## src/rtl/gate_pkg.sv

```systemverilog
// Shared definitions for the gate generator/meter family.
package gate_pkg;

  localparam int GATE_CNT_W = 28;

  typedef enum logic [1:0] {
    IDLE,
    ARM,
    HIGH,
    LOW
  } gate_state_e;

endpackage

```

## src/rtl/gate_sync_edge.sv

```systemverilog
// Synchronises an asynchronous gate and produces registered rise/fall strobes,
// with a level output aligned to those strobes.
module gate_sync_edge #(
  parameter int SYNC_STAGES = 2
) (
  input  logic clk,
  input  logic rst,
  input  logic i_gate,
  output logic o_gate_s,
  output logic o_rise,
  output logic o_fall
);

  logic [SYNC_STAGES-1:0] r_sync;
  logic                   r_gate_d;
  logic                   r_level;
  logic                   r_rise;
  logic                   r_fall;
  logic                   w_gate_s;

  assign w_gate_s = r_sync[SYNC_STAGES-1];

  always_ff @(posedge clk) begin
    if (rst) begin
      r_sync   <= '0;
      r_gate_d <= 1'b0;
      r_level  <= 1'b0;
      r_rise   <= 1'b0;
      r_fall   <= 1'b0;
    end else begin
      r_sync   <= {r_sync[SYNC_STAGES-2:0], i_gate};
      r_gate_d <= w_gate_s;
      // Strobes are registered so the FSM sees a clean, glitch-free edge.
      r_level  <= w_gate_s;
      r_rise   <= w_gate_s & ~r_gate_d;
      r_fall   <= ~w_gate_s & r_gate_d;
    end
  end

  assign o_gate_s = r_level;
  assign o_rise   = r_rise;
  assign o_fall   = r_fall;

endmodule

```

## src/rtl/gate_meter.sv

```systemverilog
// Measures high time, low time and period of a gate waveform in clk cycles,
// reporting each complete period with a one-cycle strobe.
module gate_meter
  import gate_pkg::*;
#(
  parameter int CNT_W       = GATE_CNT_W,
  parameter int SYNC_STAGES = 2
) (
  input  logic             clk,
  input  logic             rst,
  input  logic             en,
  input  logic             gate_in,
  output logic [CNT_W-1:0] high_len,
  output logic [CNT_W-1:0] low_len,
  output logic [CNT_W-1:0] period,
  output logic             meas_valid,
  output logic             timeout,
  output logic [15:0]      meas_cnt
);

  // A counter holding this value cannot advance without reaching all-ones.
  localparam logic [CNT_W-1:0] LAST_LEN = {{(CNT_W-1){1'b1}}, 1'b0};
  localparam logic [CNT_W-1:0] ONE      = CNT_W'(1);

  logic w_gate_s, w_rise, w_fall;

  gate_sync_edge #(
    .SYNC_STAGES(SYNC_STAGES)
  ) u_sync (
    .clk      (clk),
    .rst      (rst),
    .i_gate   (gate_in),
    .o_gate_s (w_gate_s),
    .o_rise   (w_rise),
    .o_fall   (w_fall)
  );

  gate_state_e      r_state;
  logic [CNT_W-1:0] r_hcnt, r_lcnt;
  logic [CNT_W-1:0] r_high_len, r_low_len, r_period;
  logic             r_meas_valid, r_timeout;
  logic [15:0]      r_meas_cnt;

  logic [CNT_W:0]   w_sum;
  logic [CNT_W-1:0] w_period;

  assign w_sum    = {1'b0, r_hcnt} + {1'b0, r_lcnt};
  assign w_period = w_sum[CNT_W] ? {CNT_W{1'b1}} : w_sum[CNT_W-1:0];

  always_ff @(posedge clk) begin
    if (rst) begin
      r_state      <= IDLE;
      r_hcnt       <= '0;
      r_lcnt       <= '0;
      r_high_len   <= '0;
      r_low_len    <= '0;
      r_period     <= '0;
      r_meas_valid <= 1'b0;
      r_timeout    <= 1'b0;
      r_meas_cnt   <= '0;
    end else begin
      r_meas_valid <= 1'b0;
      r_timeout    <= 1'b0;
      if (!en) begin
        r_state <= IDLE;
        r_hcnt  <= '0;
        r_lcnt  <= '0;
      end else begin
        case (r_state)
          IDLE: begin
            r_hcnt  <= '0;
            r_lcnt  <= '0;
            r_state <= ARM;
          end
          ARM: begin
            if (w_rise) begin
              r_hcnt  <= ONE;
              r_lcnt  <= '0;
              r_state <= HIGH;
            end
          end
          HIGH: begin
            if (w_fall) begin
              r_lcnt  <= ONE;
              r_state <= LOW;
            end else if (r_hcnt == LAST_LEN) begin
              r_timeout <= 1'b1;
              r_hcnt    <= '0;
              r_lcnt    <= '0;
              r_state   <= ARM;
            end else begin
              r_hcnt <= r_hcnt + ONE;
            end
          end
          LOW: begin
            if (w_rise) begin
              // The rise that closes this period also opens the next one.
              r_high_len   <= r_hcnt;
              r_low_len    <= r_lcnt;
              r_period     <= w_period;
              r_meas_valid <= 1'b1;
              r_meas_cnt   <= r_meas_cnt + 16'd1;
              r_hcnt       <= ONE;
              r_lcnt       <= '0;
              r_state      <= HIGH;
            end else if (r_lcnt == LAST_LEN) begin
              r_timeout <= 1'b1;
              r_hcnt    <= '0;
              r_lcnt    <= '0;
              r_state   <= ARM;
            end else begin
              r_lcnt <= r_lcnt + ONE;
            end
          end
          default: r_state <= IDLE;
        endcase
      end
    end
  end

  assert property (@(posedge clk) disable iff (rst)
    !(w_rise && w_fall) && (!w_rise || w_gate_s) && (!w_fall || !w_gate_s));

  assign high_len   = r_high_len;
  assign low_len    = r_low_len;
  assign period     = r_period;
  assign meas_valid = r_meas_valid;
  assign timeout    = r_timeout;
  assign meas_cnt   = r_meas_cnt;

endmodule

```

## config.mk

```make
export PLATFORM = asap7
export DESIGN_NAME = gate_meter
export DESIGN_NICKNAME = d
export VERILOG_FILES = /design/src/rtl/gate_pkg.sv /design/src/rtl/gate_sync_edge.sv /design/src/rtl/gate_meter.sv
export SDC_FILE = /design/constraint.sdc
export NUM_CORES = 1
export LEC_CHECK = 0
export CORE_ASPECT_RATIO = 1.2
export CORE_MARGIN = 1
export CORE_UTILIZATION = 50
export CORNER = BC
export CTS_BUF_LIST = BUFx8_ASAP7_75t_R
export DETAILED_ROUTE_END_ITERATION = 8
export DONT_BUFFER_PORTS = 1
export PLACE_DENSITY = 0.68
export RECOVER_POWER = 25
export SLEW_MARGIN = 15
export SYNTH_ARGS = -nofsm -noshare
export SYNTH_HDL_FRONTEND = slang
export SYNTH_SLANG_ARGS = --single-unit
```

## constraint.sdc

```tcl
# times in ps, capacitances in fF
create_clock -name clk -period 400 [get_ports clk]
set_clock_uncertainty 10 [all_clocks]
set_input_delay 20 -clock clk [delete_from_list [all_inputs] [get_ports clk]]
set_output_delay 20 -clock clk [all_outputs]
set_load 5 [all_outputs]
```

==> impl_metrics.yaml, run 1 <==
final_layout:
  multi_input_area_sq_um: 71.4
  final_util_pct: 52.8
  diodes: 0
  regArea_sq_um: 48.1
  final_nets: 993
  fill_cells: 1302
  area_growth_pct: 3.90
  drive_gt1_share_pct: 38.8
global_routing:
  first_global_vias: 7580
  globalRoutem3Util_pct: 18.0
  grt_busiest_layer: "M2"
  grt_pass1_wl_microns: 3900
  track_usage_pct: 9.12
  grt_max_degree: 133
  grt_util_m4_pct: 3.02
  grt-ovfl-total: 0
  grtUsagem2_pct: 21.4
cts:
  clk_path_buf_depth: 2
  clk_pin_slew_worst_paths_ps: 16
  cts.sinks: 165
  cts_made_buffers: 17
  root_buffer: "BUFx8"
  insertion_delay_ps: 51
  cts-htree-levels: 4
  cts_tree: "done"
  cts_setup_buffers: 0
yosys:
  async_flop_share_pct: 0
  netlist.area_leader.share_pct: 36.5
  ys_warn_count: 1
  ys.flop_type: "DFFHQNx1"
  yosysTopAreaCell: "DFFHQNx1"
  yosys-top-cells-area: "DFFHQNx1 (36%), NAND2x1 (6.7%), OA211x2 (6.2%)"
  syn_nets: 1037
  ys_top_cells_by_count: "DFFHQNx1 (165), INVx1 (129), NAND2x1 (101)"
  ys_seq_area_share_pct: 36.5
  yosysMostFrequentCell: "DFFHQNx1"
  syn_area_sq_um: 132
  yosysUniqueCellTypes: 38
  syn_inst: 1032
  syn_area_per_cell_sq_um: 0.128
  ys_ff_latch: 165
detailed_routing:
  drc: 0
  antenna_left: 0
  drtPass1Iterations: 4
  wl_per_cell_microns: 2.23
  drt-m2-wl_microns: 1040
  avgViaCountPerCell: 7.47
  dr_wl_m4_microns: 219
  vias: 8454
  wl_microns: 2520
  drtIter0Drc: 224
  wl_m3_microns: 1200
pwr:
  vdd_drop_max_uv: 3380
  p_per_area_mw_per_mm2: 8480
  fin_total_pwr_uw: 1160
  p_leak_uw: 0.0947
sta:
  post-route-period-util_pct: 83.4
  period_needed_ps: 334
  rsz0062_at_grt: "false"
  final_max_slew_viol_count: 0
  setup-tns-final_ps: 0
  slew_headroom_pct: 25.0
  tightest_slew_ps: 240
  whs_ps: 1.31
  hold_viol: 0
  fmax_ghz: 3.00
  setup_viol_count_final: 0
job:
  cap_violations: 0
run_status:
  status: "finished clean"
critical_path:
  crit_start: "r_hcnt[11]"
  required_ps: 432
  timing.rr.start: "r_hcnt[11]"
  end_kind: "flip-flop"
  critical_path.max_fanout: 8
  setup.worst_path.start_class: "flip-flop"
  crit_type: "flip-flop to flip-flop"
  worstPathArrival_ps: 366
die:
  start_util_pct: 50.8
  die_x_microns: 16.8
  die_y_microns: 19.8
  top_level_ports: 106
  rows: 65
  dieArea_sq_um: 333
  coreArea_sq_um: 260
place:
  post-dp-hpwl_microns: 1800
  portBuffers: 0
  globalplace.congestion: 0.575
hold_path:
  worstHoldPathType: "primary input to flip-flop"
  min_from: "rst"
## critical path, cell delays in order (launching register included)
cell and delay (ps):
DFFHQNx1 59, OR5x1 51, OR3x1 30, OA31x2 24, OR4x1 41, OR2x2 29
OR4x1 35, XOR2x2 28, AND2x2 14
## final cells by class
| cell class | instances | area share, % |
|---|---|---|
| timing repair buffer | 25 | 1.50 |
| sequential | 165 | 35.1 |
| clock buffer | 17 | 2.17 |
| multi-input combinational | 650 | 52.1 |
| clock inverter | 15 | 2.17 |
| inverter | 129 | 4.13 |
| tap | 130 | 2.77 |
## power by group
part           total (uW)  leakage (uW)  switching (uW)  internal (uW)
Clock                 511       0.00398             285            226
Combinational        26.7        0.0635            17.8           8.78
Sequential            624        0.0272            1.64            622
## repair_timing
| action | in CTS | in global routing |
|---|---|---|
| gates resized for setup | 0 | 0 |
| hold buffers | 12 | 0 |
| hold endpoints to repair | 20 | 0 |
| endpoints found under the setup margin | 0 | 0 |
## flip-flops by register name, summed over array words and instances, names as in the netlist
signal / cells
period: 28
u_sync.o_rise: 1
meas_valid: 1
u_sync.o_fall: 1
high_len: 28
r_lcnt: 28
low_len: 28
timeout: 1
r_hcnt: 28
meas_cnt: 16
u_sync.r_sync: 2
u_sync.r_gate_d: 1
r_state: 2
## worst paths after layout
check        slack (ps)  cells after the start               end
max                  66                      8        r_lcnt[20]
min                   1                      4         period[8]
max reg2reg          66                      8        r_lcnt[20]
min reg2reg          24                      1  u_sync.r_sync[1]
## per-layer routing
metal | up-vias | part of all wire (%)
M1 | 3345 | -
M2 | 4638 | 41
M3 | 408 | 48
M4 | 63 | 8.7
M5 | 0 | 2.4
M6 | 0 | 0
M7 | - | 0
## placed cells by master (no fill, tap or decap), types with 2 or more instances in the layout
cell type	n
AO21x1	10
AOI221x1	9
XNOR2x1	2
BUFx8	17
OA31x2	7
BUFx2	13
INVx6	2
AO221x1	2
XOR2x2	32
AO22x1	2
INVx4	4
OR3x1	53
NAND2x1	101
OR5x1	10
CKINVDCx6p67	5
OA221x2	2
AOI211x1	2
OAI21x1	25
BUFx3	11
AND4x1	2
OR2x2	48
OR4x1	25
AO32x1	3
OA22x2	2
NOR2x1	8
AND3x1	58
OAI22x1	2
OA21x2	57
MAJx2	29
DFFHQNx1	165
XNOR2x2	40
AOI21x1	4
INVx1	128
AND2x2	39
OA211x2	70
## logic make-up (layout without fill, tap and decap cells)
kind of cell,Yosys count,after routing,share of synthesized area [%]
AOI/OAI and AO/OA,200,200,18.6
adders and majority gates,30,30,3.04
buffers and inverters,217,186,9.35
and+or+nand+nor,346,346,23.5
xor gates and xnor gates,74,74,9.02
DFF,165,165,36.5
## metrics by stage
stage / instance area [sq um] / setup WS [ps] / std cells
detailed placement: 130 / 67.8 / 1087
global route: 137 / 59.9 / 1131
finish: 137 / 66.4 / 1131
global placement: 130 / 71.4 / 1087
CTS: 137 / 68.3 / 1131
floorplan: 132 / 90.1 / 1032
(Power assumes the default switching activity.)
==> inputs of run 2 (changes only) <==
--- a/config.mk
+++ b/config.mk
@@ -12,7 +12,7 @@
 export CTS_BUF_LIST = BUFx8_ASAP7_75t_R
 export DETAILED_ROUTE_END_ITERATION = 8
 export DONT_BUFFER_PORTS = 1
-export PLACE_DENSITY = 0.68
+export PLACE_DENSITY = 0.7
 export RECOVER_POWER = 25
 export SLEW_MARGIN = 15
 export SYNTH_ARGS = -nofsm -noshare
==> constraint.sdc (replaced) <==
# times in ps, capacitances in fF
create_clock -name clk -period 280 [get_ports clk]
set_clock_uncertainty 10 [all_clocks]
set_input_delay 14 -clock clk [delete_from_list [all_inputs] [get_ports clk]]
set_output_delay 14 -clock clk [all_outputs]
set_load 5 [all_outputs]
==> impl_metrics.yaml, run 2 (synthesis gave the netlist of run 1 again) <==
die:
  die_y_microns: 19.8
  start_util_pct: 50.8
  rows: 65
  coreArea_sq_um: 260
  dieArea_sq_um: 333
  top_level_ports: 106
  die_x_microns: 16.8
final_layout:
  final_cells: 1226
  diodes: 0
  final_nets: 1089
  drive_gt1_share_pct: 44.6
  final_cell_mix: "DFFHQNx1 (163), INVx1 (129), NAND2x1 (101)"
  area_growth_pct: 9.90
  fill_cells: 1348
  final_common_cell: "DFFHQNx1"
pwr:
  vdd_drop_max_uv: 4100
  power.internal_uw: 1230
  p_seq_share_pct: 54.9
  pwr-share-clk_pct: 42.4
  switchingPower_uw: 394
  p_leak_uw: 0.110
  fin_total_pwr_uw: 1620
  swShare_pct: 24.3
  p_per_area_mw_per_mm2: 11200
  power_frac_comb_pct: 2.7
hold_path:
  worstHoldPathType: "primary input to flip-flop"
  min_from: "gate_in"
  whs_path_depth: 5
  holdPathEnd: "u_sync.r_sync[0]"
place:
  post-dp-hpwl_microns: 1930
  portBuffers: 0
  globalplace.congestion: 0.576
  dp.cells: 1180
global_routing:
  grt_util_m4_pct: 3.21
  grt_busiest_layer: "M2"
  grt_max_degree: 133
  grt-ovfl-total: 0
  first_global_vias: 8136
  globalRoutem3Util_pct: 19.4
  grt_pass1_wl_microns: 4070
  grtUsagem2_pct: 21.0
  track_usage_pct: 9.45
cts:
  clk_path_buf_depth: 2
  cts-htree-levels: 4
  cts.sinks: 165
  root_buffer: "BUFx8"
  clk_pin_slew_worst_paths_ps: 15
  cts_tree: "done"
  insertion_delay_ps: 51
  cts_made_buffers: 17
run_status:
  violations: "setup timing"
  status: "finished with violations"
detailed_routing:
  drtPass1Iterations: 4
  wl_per_cell_microns: 2.09
  vias: 8798
  drtIter0Drc: 182
  avgViaCountPerCell: 7.18
  antenna_left: 0
  wl_microns: 2570
  drc: 0
sta:
  tightest_slew_ps: 160
  slew_headroom_pct: 49.9
  final_max_slew_viol_count: 0
  fmax_ghz: 3.52
  rsz0062_at_grt: "true"
  period_needed_ps: 284
  layout_setup_ws_ps: -4.09
  hold_viol: 0
  setup_viol_count_final: 3
  post-route-period-util_pct: 101
critical_path:
  reg2regPathDepth: 9
  crit_type: "flip-flop to flip-flop"
  timing.rr.start: "r_lcnt[13]"
  worstPathArrival_ps: 315
  setup.worst_path.start_class: "flip-flop"
  critical_path.max_fanout: 4
  r2r_setup_slack_ps: -4
  r2r_end: "r_hcnt[20]"
  required_ps: 311
  end_kind: "flip-flop"
job:
  cap_violations: 0
==> run 2: power groups by stage <==
stage / clock [uW] / combinational, uW / sequential (uW)
floorplan: 0 / 33.1 / 923
finish: 689 / 44.1 / 892
global placement: 0 / 38.5 / 922
CTS: 696 / 44.6 / 892
global route: 720 / 46.2 / 891
detailed placement: 0 / 38.5 / 922
==> run 2: metal layers <==
| metal | up-vias | wire (microns) |
|---|---|---|
| M5 | 0 | 68 |
| M7 | - | 0 |
| M2 | 4782 | 1000 |
| M3 | 409 | 1260 |
| M6 | 0 | 0 |
| M4 | 69 | 232 |
| M1 | 3538 | - |
==> run 2: layout make-up <==
class | instances | area [sq um] | share of cell area, %
timing repair buffer | 120 | 11.0 | 7.59
tap | 130 | 3.79 | 2.62
clock inverter | 13 | 1.46 | 1.01
multi-input combinational | 651 | 71.7 | 49.5
inverter | 129 | 5.66 | 3.90
clock buffer | 18 | 3.15 | 2.17
sequential | 165 | 48.1 | 33.2
==> run 2: worst max-delay path, stage by stage, from the launching register on <==
cell and delay, ps:
DFFHQNx1 38, OR5x1 37, OR5x1 36, OA31x2 20, OR3x1 28, BUFx3 19, OR2x2 17, OR5x1 36
OAI21x1 11, OA211x2 20
==> run 2: what timing repair did <==
action,4_1_cts,5_1_grt
setup buffers,0,1
hold buffers,13,0
cloned,0,1
endpoints found under the setup margin,3,21
resized for setup,0,6
pin swaps,3,7
hold endpoints to repair,26,0
==> run 2: worst max-delay path by stage <==
stage | start | endpoint | slack (ps) | depth (start not counted)
after floorplan | r_lcnt[4] | r_hcnt[27] | -23 | 9
after global placement | r_lcnt[14] | r_hcnt[20] | -2 | 9
after detailed placement | r_lcnt[14] | r_hcnt[20] | -5 | 9
after CTS | r_lcnt[13] | r_hcnt[20] | -5 | 9
after global routing | r_lcnt[7] | r_hcnt[20] | -11 | 9
final | r_lcnt[13] | r_hcnt[20] | -4 | 9
==> run 2: per-stage QoR <==
stage          TNS (ps)  hold slack, ps  util [%]  setup WS, ps  area (sq um)
2_1_floorplan      -207          0.0926         -         -23.2           132
3_3_place_gp      -2.57            1.13      53.5         -2.08           139
3_5_place_dp      -12.5            1.28      53.5         -5.17           139
4_1_cts           -9.03           0.737      55.7         -5.47           145
5_1_grt           -26.5           0.841      55.8         -10.7           145
6_report          -7.65            3.66      55.8         -4.09           145
==> inputs of run 3 (changes only) <==
--- a/config.mk
+++ b/config.mk
@@ -5,6 +5,7 @@
 export SDC_FILE = /design/constraint.sdc
 export NUM_CORES = 1
 export LEC_CHECK = 0
+export ABC_AREA = 1
 export CORE_ASPECT_RATIO = 1.2
 export CORE_MARGIN = 1
 export CORE_UTILIZATION = 50
==> impl_metrics.yaml, run 3 <==
detailed_routing:
  avgViaCountPerCell: 6.96
  drc: 0
  vias: 10400
  drtIter0Drc: 189
  wl_microns: 3190
  wl_per_cell_microns: 2.13
  drtPass1Iterations: 4
  antenna_left: 0
die:
  die_x_microns: 18.1
  dieArea_sq_um: 385
  coreArea_sq_um: 307
  top_level_ports: 106
  die_y_microns: 21.3
  start_util_pct: 50.4
  rows: 71
yosys:
  syn_inst: 1340
  ys.flop_type: "DFFHQNx1"
  ys_ff_latch: 165
  async_flop_share_pct: 0
  syn_area_per_cell_sq_um: 0.116
  yosys-top-cells-area: "DFFHQNx1 (31%), OA21x2 (10%), NOR2x1 (8.4%)"
  yosysTopAreaCell: "DFFHQNx1"
  netlist.area_leader.share_pct: 31.0
  yosys.area_share.simple_pct: 27.1
  ys_warn_count: 1
  yosysUniqueCellTypes: 33
  ys_top_cells_by_count: "INVx1 (229), DFFHQNx1 (165), OA21x2 (159)"
  syn_nets: 1345
  synthAdderAreaFrac_pct: 0.470
  synth_compound_area_share_pct: 25.3
  ys_seq_area_share_pct: 31.0
  synth_comb_area_leader: "simple AND/OR/NAND/NOR gates"
  syn_area_sq_um: 155
  yosysMostFrequentCell: "INVx1"
  synth_xor_area_share_pct: 6.20
critical_path:
  worstPathArrival_ps: 300
  required_ps: 310
  crit_family: "compound AO/OA/AOI/OAI gates"
  crit_path_top_delay_cell: "DFFHQNx1"
  worst-path-buf-inv: 3
  end_kind: "flip-flop"
  setup.worst_path.start_class: "flip-flop"
  crit_type: "flip-flop to flip-flop"
  cpPeakStageDelay_ps: 55
  critical_path.max_fanout: 21
  crit_chain: "NOR2x1, INVx1, FAx1, INVx1, OAI21x1, NAND2x1, AOI21x1, AOI21x1, OAI21x1, BUFx6f, OA21x2"
global_routing:
  grt_max_degree: 82
  track_usage_pct: 10.2
  grt_pass1_wl_microns: 5020
  first_global_vias: 9791
  grt-ovfl-total: 0
final_layout:
  final_cell_mix: "INVx1 (234), DFFHQNx1 (165), OA21x2 (159)"
  fill_cells: 1737
  area_growth_pct: 4.82
  diodes: 0
  final_common_cell: "INVx1"
  regArea_sq_um: 48.1
  drive_gt1_share_pct: 27.6
  final_nets: 1349
  multi_input_area_sq_um: 91.5
sta:
  fmax_ghz: 3.71
  rsz0062_at_grt: "false"
  setup_viol_count_final: 0
  period_needed_ps: 270
  hold_viol: 0
  post-route-period-util_pct: 96.3
  slew_headroom_pct: 42.3
  setup-tns-final_ps: 0
  whs_ps: 0.0297
  final_max_slew_viol_count: 0
  tightest_slew_ps: 185
cts:
  clk_path_buf_depth: 2
  clk_pin_slew_worst_paths_ps: 14
  cts_setup_buffers: 0
  insertion_delay_ps: 51
  cts_made_buffers: 17
  cts_tree: "done"
  holdBufCountCts: 10
  cts.sinks: 165
  cts_resized: 0
  cts-htree-levels: 4
  root_buffer: "BUFx8"
place:
  post-dp-hpwl_microns: 2540
  portBuffers: 0
  globalplace.congestion: 0.588
job:
  cap_violations: 0
pwr:
  p_leak_uw: 0.110
  vdd_drop_max_uv: 3950
  p_per_area_mw_per_mm2: 9920
run_status:
  status: "finished clean"
hold_path:
  worstHoldPathType: "primary input to flip-flop"
## run 3: cell count changes after synthesis, sizes merged, moves of 36 or more
| cell | before | now |
|---|---|---|
| AOI21 | 4 | 107 |
| INV | 129 | 238 |
| NAND2 | 101 | 145 |
| NOR2 | 8 | 153 |
| OA21 | 57 | 159 |
| OA211 | 70 | 1 |
| OAI21 | 25 | 61 |
| OR2 | 48 | 5 |
| OR3 | 53 | 3 |
## run 3: path summary, 6_finish.rpt
| check | to | start | slack [ps] | cells past startpoint |
|---|---|---|---|---|
| worst max-delay path | period[2] | r_hcnt[0] | 10 | 11 |
| worst min-delay path | meas_cnt[11] | rst | 0.03 | 3 |
| worst max register to register | period[2] | r_hcnt[0] | 10 | 11 |
| worst min register to register | u_sync.r_sync[1] | u_sync.r_sync[0] | 25 | 1 |
## run 3: worst register-to-register path, stage delays in order (launching register included)
cell and delay [ps]:
DFFHQNx1 55, NOR2x1 20, INVx1 12, FAx1 24, INVx1 17, OAI21x1 20
NAND2x1 10, AOI21x1 15, AOI21x1 12, OAI21x1 16, BUFx6f 22, OA21x2 26
## run 3: through the flow
step	utilization [%]	total power [uW]	worst slack, ps	area [sq um]	std cells
2_1_floorplan	-	984	24.4	155	1340
3_3_place_gp	51.3	990	13.2	158	1457
3_5_place_dp	51.3	990	9.77	158	1457
4_1_cts	52.9	1620	10.8	163	1499
5_1_grt	52.9	1650	2.09	163	1499
6_report	52.9	1610	10.4	163	1499
## run 3: logic make-up (layout without fill, tap and decap cells)
logic type,Yosys count,after routing
buffers and inverters,298,315
DFF,165,165
xor gates and xnor gates,60,60
adders and majority gates,5,5
and+or+nand+nor,447,447
AOI/OAI and AO/OA,365,365
## run 3: final cells by class
cell class	instances	share of cell area, %
inverter	238	6.50
clock inverter	14	0.556
clock buffer	18	1.94
timing repair buffer	45	2.58
multi-input combinational	877	56.3
sequential	165	29.6
tap	142	2.55
## run 3: per-layer routing
metal | routed length (microns) | track usage [%] | up-vias
M4 | 201 | 2.45 | 91
M6 | 0 | 0 | 0
M2 | 1240 | 22.6 | 5741
M1 | - | - | 4229
M7 | 0 | 0 | -
M5 | 98 | 2.48 | 0
M3 | 1650 | 22.0 | 377
## run 3: power breakdown
| part | leakage (uW) | total [uW] | switching [uW] | internal (uW) |
|---|---|---|---|---|
| Clock | 0.00329 | 646 | 336 | 310 |
| Sequential | 0.0272 | 895 | 3.45 | 891 |
| Combinational | 0.0792 | 71.5 | 51.6 | 19.9 |
